File: src/rtl/sm_directory_multi.sv
// Multi-block directory controller: per-block DI/DS/DM state plus sharer vector, issues fetch/invalidate/reply messages.
// Latency: all messages registered, one cycle after acceptance; blocks owned by another processor take a two-cycle fetch.
// Backpressure: req_ready drops for the single FETCH cycle; a held request is accepted once the controller returns to IDLE.
module sm_directory_multi #(
   parameter int NUM_PROCS = 4,
   parameter int PROC_W    = 2,
   parameter int BLOCK_W   = 3
) (
   input  logic                 clock,
   input  logic                 resetn,
   input  logic                 req_valid,
   output logic                 req_ready,
   input  logic [1:0]           req_type,
   input  logic [PROC_W-1:0]    req_proc,
   input  logic [BLOCK_W-1:0]   req_block,
   output logic                 resp_valid,
   output logic                 fetch,
   output logic [PROC_W-1:0]    fetch_proc,
   output logic                 invalidate_out,
   output logic [NUM_PROCS-1:0] invalidate_mask,
   output logic                 data_value_reply,
   output logic [PROC_W-1:0]    reply_proc,
   output logic                 proto_error,
   input  logic [BLOCK_W-1:0]   query_block,
   output logic [1:0]           query_state,
   output logic [NUM_PROCS-1:0] query_sharers
);

   localparam int NUM_BLOCKS = 2 ** BLOCK_W;

   localparam logic [1:0] READ_MISS  = 2'b00;
   localparam logic [1:0] WRITE_MISS = 2'b01;
   localparam logic [1:0] WRITE_BACK = 2'b10;

   typedef enum logic [1:0] {DI = 2'b00, DS = 2'b01, DM = 2'b10} dirState_t;
   typedef enum logic {IDLE = 1'b0, FETCH = 1'b1} ctlState_t;

   // Committed directory table
   dirState_t            entryState   [NUM_BLOCKS];
   logic [NUM_PROCS-1:0] entrySharers [NUM_BLOCKS];

   ctlState_t ctlState;

   // Update held back until the end of the FETCH cycle
   logic [BLOCK_W-1:0]   pendBlock;
   logic [PROC_W-1:0]    pendProc;
   dirState_t            pendState;
   logic [NUM_PROCS-1:0] pendSharers;

   // Request decode
   dirState_t            curState;
   logic [NUM_PROCS-1:0] curSharers;
   logic [NUM_PROCS-1:0] procBit;
   logic [PROC_W-1:0]    ownerIdx;
   logic                 isOwner;
   logic                 procBad;
   logic                 isError;
   logic                 needFetch;
   logic                 doReply;
   dirState_t            nextState;
   logic [NUM_PROCS-1:0] nextSharers;
   logic [NUM_PROCS-1:0] invMask;
   logic                 accept;

   assign req_ready     = (ctlState == IDLE);
   assign accept        = req_valid && req_ready;
   assign query_state   = entryState[query_block];
   assign query_sharers = entrySharers[query_block];

   // Look up the addressed entry and work out the transition for the presented request
   always_comb begin
      curState    = entryState[req_block];
      curSharers  = entrySharers[req_block];
      procBit     = NUM_PROCS'(1) << req_proc;
      isOwner     = (curSharers & procBit) != '0;
      procBad     = int'(req_proc) >= NUM_PROCS;
      ownerIdx    = '0;
      for (int i = 0; i < NUM_PROCS; i++) begin
         if (curSharers[i]) ownerIdx = PROC_W'(i);
      end
      isError     = 1'b0;
      needFetch   = 1'b0;
      doReply     = 1'b0;
      nextState   = curState;
      nextSharers = curSharers;
      invMask     = '0;
      if (req_type == 2'b11 || procBad) begin
         isError = 1'b1;
      end else begin
         case (curState)
            DI: begin
               if (req_type == READ_MISS) begin
                  nextState   = DS;
                  nextSharers = procBit;
                  doReply     = 1'b1;
               end else if (req_type == WRITE_MISS) begin
                  nextState   = DM;
                  nextSharers = procBit;
                  doReply     = 1'b1;
               end else begin
                  isError = 1'b1;
               end
            end
            DS: begin
               if (req_type == READ_MISS) begin
                  nextSharers = curSharers | procBit;
                  doReply     = 1'b1;
               end else if (req_type == WRITE_MISS) begin
                  invMask     = curSharers & ~procBit;
                  nextState   = DM;
                  nextSharers = procBit;
                  doReply     = 1'b1;
               end else begin
                  isError = 1'b1;
               end
            end
            DM: begin
               if (isOwner) begin
                  // Owner may only write the block back; a miss from the owner is incoherent
                  if (req_type == WRITE_BACK) begin
                     nextState   = DI;
                     nextSharers = '0;
                  end else begin
                     isError = 1'b1;
                  end
               end else if (req_type == READ_MISS) begin
                  needFetch   = 1'b1;
                  nextState   = DS;
                  nextSharers = curSharers | procBit;
               end else if (req_type == WRITE_MISS) begin
                  needFetch   = 1'b1;
                  invMask     = curSharers;
                  nextState   = DM;
                  nextSharers = procBit;
               end else begin
                  isError = 1'b1;
               end
            end
            default: isError = 1'b1;
         endcase
      end
   end

   // Directory table: immediate commits on accept, deferred commit at the end of FETCH
   always_ff @(posedge clock or negedge resetn) begin
      if (!resetn) begin
         for (int i = 0; i < NUM_BLOCKS; i++) begin
            entryState[i]   <= DI;
            entrySharers[i] <= '0;
         end
      end else if (ctlState == FETCH) begin
         entryState[pendBlock]   <= pendState;
         entrySharers[pendBlock] <= pendSharers;
      end else if (accept && !isError && !needFetch) begin
         entryState[req_block]   <= nextState;
         entrySharers[req_block] <= nextSharers;
      end
   end

   // Controller FSM with registered message outputs; every pulse defaults low each cycle
   always_ff @(posedge clock or negedge resetn) begin
      if (!resetn) begin
         ctlState         <= IDLE;
         pendBlock        <= '0;
         pendProc         <= '0;
         pendState        <= DI;
         pendSharers      <= '0;
         resp_valid       <= 1'b0;
         fetch            <= 1'b0;
         fetch_proc       <= '0;
         invalidate_out   <= 1'b0;
         invalidate_mask  <= '0;
         data_value_reply <= 1'b0;
         reply_proc       <= '0;
         proto_error      <= 1'b0;
      end else begin
         resp_valid       <= 1'b0;
         fetch            <= 1'b0;
         fetch_proc       <= '0;
         invalidate_out   <= 1'b0;
         invalidate_mask  <= '0;
         data_value_reply <= 1'b0;
         reply_proc       <= '0;
         proto_error      <= 1'b0;
         case (ctlState)
            IDLE: begin
               if (accept) begin
                  if (isError) begin
                     proto_error <= 1'b1;
                     resp_valid  <= 1'b1;
                  end else begin
                     if (invMask != '0) begin
                        invalidate_out  <= 1'b1;
                        invalidate_mask <= invMask;
                     end
                     if (needFetch) begin
                        ctlState    <= FETCH;
                        fetch       <= 1'b1;
                        fetch_proc  <= ownerIdx;
                        pendBlock   <= req_block;
                        pendProc    <= req_proc;
                        pendState   <= nextState;
                        pendSharers <= nextSharers;
                     end else begin
                        resp_valid <= 1'b1;
                        if (doReply) begin
                           data_value_reply <= 1'b1;
                           reply_proc       <= req_proc;
                        end
                     end
                  end
               end
            end
            FETCH: begin
               ctlState         <= IDLE;
               data_value_reply <= 1'b1;
               reply_proc       <= pendProc;
               resp_valid       <= 1'b1;
            end
            default: ctlState <= IDLE;
         endcase
      end
   end

endmodule

File: config.mk
export PLATFORM = asap7
export DESIGN_NAME = sm_directory_multi
export DESIGN_NICKNAME = d
export VERILOG_FILES = /design/src/rtl/sm_directory_multi.sv
export SDC_FILE = /design/constraint.sdc
export NUM_CORES = 1
export LEC_CHECK = 0
export BUFFER_PORTS_ARGS = -buffer_cell BUFx2_ASAP7_75t_R
export CORE_UTILIZATION = 45
export CORNER = TC
export DETAILED_ROUTE_END_ITERATION = 12
export PLACE_DENSITY = 0.66
export SLEW_MARGIN = 20
export SYNTH_ARGS = -nofsm -noshare
export SYNTH_HDL_FRONTEND = slang
export SYNTH_SLANG_ARGS = --single-unit
File: constraint.sdc
# times in ps, capacitances in fF
create_clock -name clock -period 420 [get_ports clock]
set_input_delay 63 -clock clock [delete_from_list [all_inputs] [get_ports clock]]
set_output_delay 63 -clock clock [all_outputs]
set_load 3 [all_outputs]
==> summary.md, run 1 <==
| Metric | Value |
|---|---|
| Status | `complete, no violations` |
| Post-synth ARST share | `100.0%` |
| Top-area cell type share of the netlist area | `35.65%` |
| Cts repair resizes | `0` |
| Hold depth | `2` |
| Type of origin of the critical path | `flop` |
| Die Height | `15.04 µm` |
| Slew margin rel. | `42.44%` |
| Inserted Diodes | `0` |
| Hold-fix buffers, CTS | `0` |
| Max-Cap Viols | `0` |
| WL final | `1889 µm` |
| First-pass GRT wire length | `2853 µm` |
| Final core occ | `51.02%` |
| Die X | `15.04 µm` |
| Remaining global-route overflow | `0` |
| Clk root buf | `BUFx4` |
| CTS tree | `built` |
| Final GP Congestion | `0.6105` |
| Slack of the critical path | `7.864 ps` |
| Min Hold Slack | `17.15 ps` |
| Setup violations, final | `0` |
| Leak pwr | `60.57 nW` |
| Minimum clock period | `412.1 ps` |
| CTS Buf Count | `9` |
| Final Hold Vio Count | `0` |
| Core area | `168.7 µm²` |
| Max VDD drop | `2324 µV` |
| Synthesized area | `76.56 µm²` |
| Total setup buffers inserted after CTS | `0` |
| Critical path class | `flop to flop` |
| Switching part of the total power | `40.92%` |
| IO Pins | `33` |
| Initial Util | `45.39%` |
| Fin crit share | `98.13%` |
| Seq cells post-synth | `72` |
| Proportion of layout cells with a drive suffix above 1 | `33.62%` |
| Iteration-0 DRC Markers | `85` |
| Number of global-route vias before repair | `5341` |
| P_sw | `0.0003838 W` |
| Avg WL per Cell | `2.358 µm` |
| RSZ-0062 raised after global routing | `false` |
| Slew @ Worst Pin | `184.2 ps` |
| Post-DRT Antenna Nets | `0` |
| Ys Warns | `1` |
| P_int | `0.0005539 W` |
| Fin nets | `713` |
| Avg Inst Size Synth | `0.1298 µm²` |
| Clock latency on the worst-skew pair | `66 ps` |
| WL M2 | `673 µm` |
| Row count | `48` |
| Most common cell in the netlist | `INVx1` |
| Final HPWL DP | `1424 µm` |
| Via-to-Cell Ratio | `7.551` |
| Seq/Total Area, Yosys | `35.65%` |
| Post-synth top cells | `80 x INVx1, 72 x DFFASRHQNx1, 65 x NAND2x1` |
| Total power | `0.0009377 W` |
| H-tree levels | `3` |
| Arrival time worst endpoint | `461 ps` |
| Port bufs | `32` |
| Fill cells | `937` |
| Setup slack, reg-to-reg | `8 ps` |
| Total power per unit cell area | `10900 mW/mm²` |
| Synth top area cells | `DFFASRHQNx1 36%, AO22x2 9.1%, NAND2x1 7.4%` |
| Worst Reg-to-Reg Cells | `10` |
| WL M4 | `211 µm` |
| Primary FF master, synth | `DFFASRHQNx1` |
| Hold Crit Class | `input port to flop` |
| DR top layer | `M5` |
| CP required | `469 ps` |
| Logic pwr share | `44.0%` |
| Synth area leader | `DFFASRHQNx1` |
| Area grow syn2layout | `12.40%` |
| Crit end category | `flop` |
| Gr usage total | `10.14%` |
| Design area | `86.05 µm²` |
| Clk sinks | `72` |
| Pre-antenna DRT Iters | `4` |
| DRC viols | `0` |
| CTS Buffer Depth | `2` |
| Fmax | `2426 MHz` |
| Slew Limit Fails | `0` |
| Clock slew at reported path FFs | `25 ps` |
| Clk network pwr share | `13.5%` |
| Die Area | `226.3 µm²` |
| Netlist cell types | `39` |
| Crit Path Max Fanout | `8` |
| Vias | `6048` |
| Synthesized instance count | `590` |
| M3 routed WL | `958 µm` |
| Cell Area, Placed | `84.56 µm²` |
| Final Skew | `4.390 ps` |
| Largest net degree at the start of global routing | `39` |
| Register share of total power | `42.5%` |
| Post-place setup slack | `-28.05 ps` |
==> layer usage <==
layer | vias up | GRT usage [%]
M1 | 2195 | -
M2 | 3365 | 22.66
M3 | 439 | 20.75
M4 | 49 | 3.149
M5 | 0 | 2.862
M6 | 0 | 0
M7 | - | 0
==> final timing paths <==
kind	from	to
min reg2reg	pendProc[0]	reply_proc[0]
min in group asynchronous	resetn	entrySharers[14]
max in group asynchronous	resetn	ctlState
max	entrySharers[24]	entryState[11]
min	req_valid	proto_error
max reg2reg	entrySharers[24]	entryState[11]
==> state kept, by name, summed over array words and instances, names as in the netlist <==
signal and flops:
proto_error 1, resp_valid 1, fetch_proc 2, entryState 16, pendProc 2, pendState 2
data_value_reply 1, invalidate_mask 4, reply_proc 2, ctlState 1, pendBlock 3, invalidate_out 1
pendSharers 4, entrySharers 32
==> power groups by stage <==
stage                     Clock (W)  Sequential [W]  Combinational (W)
after floorplan                   0        0.000354           0.000374
after global placement            0        0.000403           0.000403
after detailed placement          0        0.000403           0.000407
after CTS                  0.000128        0.000397           0.000408
after global routing       0.000135        0.000403           0.000428
final                      0.000127        0.000398           0.000412
==> worst max-delay path, cell delays in order, from the launching register on <==
cell and delay, ps:
DFFASRHQNx1 75, NAND2x1 13, OA211x2 37, OR3x1 36, AO33x2 46, AOI211x1 30, BUFx3 31, OA211x2 27
AO221x1 47, AO21x1 30, AO22x2 21
==> stage by stage <==
step	TNS, ps	std cells
finish	0	801
global route	0	801
CTS	0	801
detailed placement	-1284	785
global placement	-1173	785
floorplan	0	661
==> logic make-up (layout without fill, tap and decap cells) <==
family                 after synthesis  after routing  synth area share (%)
AOI/OAI and AO/OA                  206            206                 32.36
and+or+nand+nor                    186            186                 21.65
buffers and inverters              125            169                 10.28
DFF                                 72             72                 35.65
other                                1             72               0.05713
==> cell type report <==
| cell class | count | area (µm²) | share of cell area (%) |
|---|---|---|---|
| Clock buffer | 9 | 0.9185 | 1.067 |
| Clock inverter | 7 | 0.5686 | 0.6608 |
| Inverter | 81 | 3.558 | 4.134 |
| Multi-Input combinational cell | 392 | 41.35 | 48.05 |
| Sequential cell | 72 | 27.29 | 31.72 |
| Tap cell | 96 | 2.799 | 3.253 |
| Tie cell | 72 | 3.149 | 3.660 |
| Timing Repair Buffer | 72 | 6.415 | 7.455 |
==> layout by cell type (no fill, tap or decap), types with 2 or more instances in the layout <==
| cell | n |
|---|---|
| BUFx6f | 10 |
| AND2x2 | 25 |
| TIEHIx1 | 72 |
| BUFx2 | 32 |
| AO22x1 | 2 |
| OA21x2 | 12 |
| AND4x1 | 3 |
| NOR2x1 | 43 |
| INVx3 | 4 |
| AO21x1 | 58 |
| DFFASRHQNx1 | 72 |
| OA31x2 | 2 |
| BUFx3 | 30 |
| AND3x1 | 12 |
| NAND2x1 | 65 |
| OR4x1 | 8 |
| OR3x1 | 21 |
| AOI21x1 | 3 |
| AO221x1 | 2 |
| OR2x2 | 4 |
| INVx1 | 80 |
| AO22x2 | 48 |
| BUFx4 | 9 |
| OA211x2 | 43 |
| OAI21x1 | 2 |
| OAI22x1 | 16 |
| AO21x2 | 9 |
| AOI221x1 | 4 |
| INVx4 | 2 |
No activity file was read; power rests on OpenSTA's default activity.
==> run 2, diff against run 1 <==
--- a/config.mk
+++ b/config.mk
@@ -9,7 +9,7 @@
 export CORE_UTILIZATION = 45
 export CORNER = TC
 export DETAILED_ROUTE_END_ITERATION = 12
-export PLACE_DENSITY = 0.66
+export PLACE_DENSITY = 0.64
 export SLEW_MARGIN = 20
 export SYNTH_ARGS = -nofsm -noshare
 export SYNTH_HDL_FRONTEND = slang
==> run 2 against run 1 <==
First-iteration DRC count rose by 140%; global-route usage rose by 0.16 points; clock power rose by 6%; largest power group unchanged; wire length rose by 0.69%; via count fell by 1.0%.
==> summary.md, run 2 (synthesis gave the netlist of run 1 again) <==
| Metric | Value |
|---|---|
| Logic pwr share | `44.0%` |
| Crit path depth | `10` |
| Die X | `15.04 µm` |
| Slew @ Worst Pin | `139.7 ps` |
| Slowest stage delay, CP | `74 ps` |
| Post-DRT Antenna Nets | `0` |
| Max VDD drop | `2369 µV` |
| Slew margin rel. | `56.35%` |
| CTS tree | `built` |
| CP most frequent cell | `OA211x2` |
| RSZ-0062 raised after global routing | `false` |
| Setup violations, final | `0` |
| Clk root buf | `BUFx4` |
| H-tree levels | `3` |
| IO Pins | `33` |
| Arrival time worst endpoint | `457 ps` |
| Final HPWL DP | `1436 µm` |
| Avg WL per Cell | `2.372 µm` |
| Total power per unit cell area | `10920 mW/mm²` |
| Final Skew | `5.614 ps` |
| Fin crit share | `97.53%` |
| Min Hold Slack | `5.529 ps` |
| Core area | `168.7 µm²` |
| Slew Limit Fails | `0` |
| Number of flip-flops in the largest register | `32` |
| Port bufs | `32` |
| CP required | `467 ps` |
| Critical path class | `flop to flop` |
| P_int | `0.0005644 W` |
| Leak pwr | `61.92 nW` |
| Clock slew at reported path FFs | `26 ps` |
| Final Hold Vio Count | `0` |
| Status | `complete, no violations` |
| Clk sinks | `72` |
| Crit-path cells | `NAND2x1 -> OA211x2 -> OR3x1 -> AO33x2 -> AOI211x1 -> BUFx3 -> OA211x2 -> AO221x1 -> AO21x1 -> AO22x2` |
| Max-Cap Viols | `0` |
| Clk network pwr share | `14.2%` |
| Slowest CP cell | `DFFASRHQNx1` |
| Worst path bufs/invs | `1` |
| First-pass GRT wire length | `2897 µm` |
| Number of global-route vias before repair | `5232` |
| Pre-antenna DRT Iters | `4` |
| Fmax | `2441 MHz` |
| Proportion of layout cells with a drive suffix above 1 | `33.71%` |
| Vias | `5987` |
| Inserted Diodes | `0` |
| Final GP Congestion | `0.5731` |
| P_sw | `0.0003838 W` |
| CTS Buffer Depth | `2` |
| Gr usage total | `10.31%` |
| WL final | `1902 µm` |
| Clock latency on the worst-skew pair | `66 ps` |
| CTS Buf Count | `9` |
| Type of origin of the critical path | `flop` |
| Via-to-Cell Ratio | `7.465` |
| Commonest cells after routing, fill and taps aside | `80 x INVx1, 72 x DFFASRHQNx1, 72 x TIEHIx1` |
| Register share of total power | `41.8%` |
| Top Registers | `entrySharers x32, entryState x16` |
| Area grow syn2layout | `13.44%` |
| Crit Path Max Fanout | `8` |
| Fin nets | `714` |
| Final core occ | `51.50%` |
| Iteration-0 DRC Markers | `201` |
| DRC viols | `0` |
| Die Area | `226.3 µm²` |
| Worst Reg-to-Reg Cells | `10` |
| Hold Crit Class | `input port to async pin` |
| Initial Util | `45.39%` |
| Remaining global-route overflow | `0` |
| Die Height | `15.04 µm` |
| Largest net degree at the start of global routing | `73` |
| Top reg by flops | `entrySharers` |
| Switching part of the total power | `40.47%` |
| Most common cell after layout, fill and taps aside | `INVx1` |
| Top Family by Delay on Critical Path | `compound AO/OA/AOI/OAI gates` |
| Row count | `48` |
| Minimum clock period | `409.6 ps` |
| Crit end category | `flop` |
[run 2: changes by cell type in the layout (fill, tap and decap cells not counted), sizes merged]
cell | before | now
BUF | 81 | 83
INV | 88 | 87
[run 2: repair_timing]
item / in CTS / in global routing
hold buffers: 0 / 0
setup endpoints to repair: 0 / 3
setup buffers: 0 / 1
resized for setup: 0 / 0
[run 2: power by group through the flow]
stage | combinational, W | clock, W | sequential [W]
final | 0.000418 | 0.000135 | 0.000396
after global routing | 0.000434 | 0.000144 | 0.000401
after floorplan | 0.000374 | 0 | 0.000354
after detailed placement | 0.000408 | 0 | 0.000402
after global placement | 0.000405 | 0 | 0.000401
after CTS | 0.000410 | 0.000137 | 0.000396
[run 2: worst register-to-register path, delay by kind of cell, from the launching register on]
kind,cells,stage delay (ps)
AO/OA/AOI/OAI,7,238
buffers and inverters,1,32
flip-flops,1,74
AND/OR/NAND/NOR,2,49
[run 2: per-layer routing]
layer  wire (µm)  up-vias  track usage [%]
M7             0        -                0
M6             0        0                0
M5            35        0            2.337
M4           201       32            1.792
M3           954      412            20.86
M2           711     3346            25.15
M1             -     2197                -
[run 2: final timing paths]
kind / slack, ps / startpoint / end
setup / recovery: 10 / entrySharers[8] / entryState[5]
min in group clock: 17 / req_valid / proto_error
max in group asynchronous: 341 / resetn / entryState[4]
hold reg to reg: 69 / pendProc[1] / reply_proc[1]
hold / removal: 6 / resetn / pendProc[0]
setup reg to reg: 10 / entrySharers[8] / entryState[5]
[run 2: layout make-up]
cell class              count  area [µm²]
well taps                  96       2.799
tie cells                  72       3.149
inverters                  81       3.558
repair buffers             73       7.086
clock inverters             6      0.5249
clock buffers              10       1.094
flip-flops and latches     72       27.29
multi-input cells         392       41.35
fillers                   901       81.81
[run 2: through the flow]
step | setup TNS, ps | std cells | setup slack (ps) | total power, W | cell area (µm²)
global route | 0 | 802 | 0.6447 | 0.0009794 | 86.85
global placement | -893.4 | 783 | -22.69 | 0.0008067 | 84.51
floorplan | 0 | 661 | 3.787 | 0.0007282 | 79.67
finish | 0 | 802 | 10.38 | 0.0009483 | 86.85
CTS | 0 | 799 | 11.37 | 0.0009435 | 86.12
detailed placement | -1090 | 783 | -26.91 | 0.0008110 | 84.51
==> run 3, diff against run 2 <==
--- a/config.mk
+++ b/config.mk
@@ -9,7 +9,9 @@
 export CORE_UTILIZATION = 45
 export CORNER = TC
 export DETAILED_ROUTE_END_ITERATION = 12
+export HOLD_SLACK_MARGIN = 6.0
 export PLACE_DENSITY = 0.64
+export REMOVE_ABC_BUFFERS = 1
 export SLEW_MARGIN = 20
 export SYNTH_ARGS = -nofsm -noshare
 export SYNTH_HDL_FRONTEND = slang
==> run 3 against run 2 <==
Cell area about the same; worst hold slack gained 12 ps; fmax about the same; combinational power up 1%; via count is 1.6% higher; clock power about the same; critical path depth fell by 1; global-route usage increased by 0.12 points; core utilization about the same; wire length increased by 2.1%; sequential power barely moved; count of clock-buffer cells in the layout is the same; largest cell class unchanged; largest power group unchanged.
==> summary.md, run 3 (synthesis gave the netlist of run 1 again) <==
| Metric | Value |
|---|---|
| Clk sinks | `72` |
| WL M2 | `726 µm` |
| Worst Reg-to-Reg Cells | `9` |
| WL M4 | `181 µm` |
| Minimum clock period | `410.0 ps` |
| Avg WL per Cell | `2.399 µm` |
| Row count | `48` |
| Area grow syn2layout | `13.43%` |
| Final HPWL DP | `1452 µm` |
| Clk root buf | `BUFx4` |
| Number of global-route vias before repair | `5431` |
| CTS Buf Count | `9` |
| Launch point of the worst path | `entrySharers[8]` |
| Register share of total power | `41.7%` |
| Die Area | `226.3 µm²` |
| Gr usage total | `10.43%` |
| Vias | `6081` |
| H-tree levels | `3` |
| Total setup buffers inserted after CTS | `0` |
| Inserted Diodes | `0` |
| CTS tree | `built` |
| Remaining global-route overflow | `0` |
| CP required | `469 ps` |
| Arrival time worst endpoint | `459 ps` |
| Design area | `86.84 µm²` |
| Max-Cap Viols | `0` |
| Initial Util | `45.39%` |
| Clk network pwr share | `14.1%` |
| DRC viols | `0` |
| Core area | `168.7 µm²` |
| Max VDD drop | `2425 µV` |
| Crit end category | `flop` |
| Top Registers | `entrySharers x32, entryState x16` |
| WL final | `1941 µm` |
| Total power per unit cell area | `11020 mW/mm²` |
| Setup slack, reg-to-reg | `10 ps` |
| P_int | `0.0005683 W` |
| Post-DRT Antenna Nets | `0` |
| CTS Buffer Depth | `2` |
| Final GP Congestion | `0.6271` |
| Most common cell after layout, fill and taps aside | `INVx1` |
| Top reg by flops | `entrySharers` |
| Hold path startpoint | `req_valid` |
| Die X | `15.04 µm` |
| TNS Setup | `0 ps` |
| Slew Limit Fails | `0` |
| Port bufs | `32` |
| Logic pwr share | `44.1%` |
| Type of origin of the critical path | `flop` |
| Die Height | `15.04 µm` |
| FF-to-FF Start | `entrySharers[8]` |
| Iteration-0 DRC Markers | `153` |
| RSZ-0062 raised after global routing | `false` |
| Proportion of layout cells with a drive suffix above 1 | `34.36%` |
| IO Pins | `33` |
| P_sw | `0.0003889 W` |
| Switching part of the total power | `40.62%` |
| Fill cells | `914` |
| Hold depth | `2` |
| Hold-fix buffers, CTS | `0` |
| Largest net degree at the start of global routing | `40` |
| Clock latency on the worst-skew pair | `67 ps` |
| Status | `complete, no violations` |
| Final Hold Vio Count | `0` |
| Cts repair resizes | `0` |
| Commonest cells after routing, fill and taps aside | `80 x INVx1, 72 x DFFASRHQNx1, 72 x TIEHIx1` |
| Final Skew | `4.814 ps` |
| Setup violations, final | `0` |
| Crit Path Max Fanout | `8` |
| Fin crit share | `97.62%` |
| Number of flip-flops in the largest register | `32` |
| Pre-antenna DRT Iters | `4` |
| Fmax | `2439 MHz` |
| Fin nets | `721` |
| Critical path class | `flop to flop` |
| Cell Area, Placed | `85.21 µm²` |
| Hold Crit Class | `input port to flop` |
| M3 routed WL | `978 µm` |
| Slew @ Worst Pin | `164.8 ps` |
| Clock slew at reported path FFs | `25 ps` |
| Slew margin rel. | `48.50%` |
| Via-to-Cell Ratio | `7.517` |
| Leak pwr | `61.65 nW` |
| First-pass GRT wire length | `2934 µm` |
[run 3: cell count changes in the layout (fill, tap and decap cells not counted)]
cell / change
BUFx3: +12
INVx3: +1
BUFx6f: -3
INVx4: -1
BUFx8: -1
BUFx10: +1
BUFx16f: -2
[run 3: worst max-delay path: stages (launching register included)]
cell	delay (ps)
DFFASRHQNx1	71
NAND2x1	12
OA211x2	39
OR3x1	38
AO33x2	45
AOI211x1	34
AND3x2	44
OA31x2	45
AO21x2	33
AO22x2	28
[run 3: power by group through the flow]
stage | clock [W] | combinational, W | sequential, W
after global routing | 0.000142 | 0.000438 | 0.000404
after global placement | 0 | 0.000413 | 0.000403
after floorplan | 0 | 0.000315 | 0.000384
final | 0.000135 | 0.000422 | 0.000399
after detailed placement | 0 | 0.000416 | 0.000404
after CTS | 0.000136 | 0.000419 | 0.000398
[run 3: final timing paths]
kind	endpoint
min reg2reg	reply_proc[1]
min in group asynchronous	entrySharers[14]
min	proto_error
max	entrySharers[1]
max reg2reg	entrySharers[1]
max in group asynchronous	entrySharers[27]
[run 3: routing by layer]
layer	track usage, %	part of all wire, %	vias up
M1	-	-	2211
M2	24.05	37	3415
M3	21.57	50	410
M4	2.175	9.3	45
M6	0	0	0
M7	0	0	-
M5	2.917	2.8	0
[run 3: final cells by class]
cell class                      instances  area [µm²]  share of cell area [%]
Clock inverter                          6      0.5103                  0.5876
Tap cell                               96       2.799                   3.224
Multi-Input combinational cell        392       41.35                   47.62
Inverter                               81       3.558                   4.097
Clock buffer                           10       1.123                   1.293
Tie cell                               72       3.149                   3.627
Timing Repair Buffer                   80       7.057                   8.126
Sequential cell                        72       27.29                   31.43
[run 3: metrics by stage]
step | util, % | power, W | hold WS [ps] | cells | setup slack, ps
finish | 51.49 | 0.0009572 | 17.25 | 809 | 9.996
global route | 51.49 | 0.0009835 | 14.40 | 809 | 2.781
CTS | 51.49 | 0.0009532 | 16.41 | 809 | 15.41
detailed placement | 50.52 | 0.0008206 | 71.82 | 793 | -30.00
global placement | 50.52 | 0.0008160 | 70.44 | 793 | -26.98
floorplan | - | 0.0006985 | 41.84 | 617 | -22.60
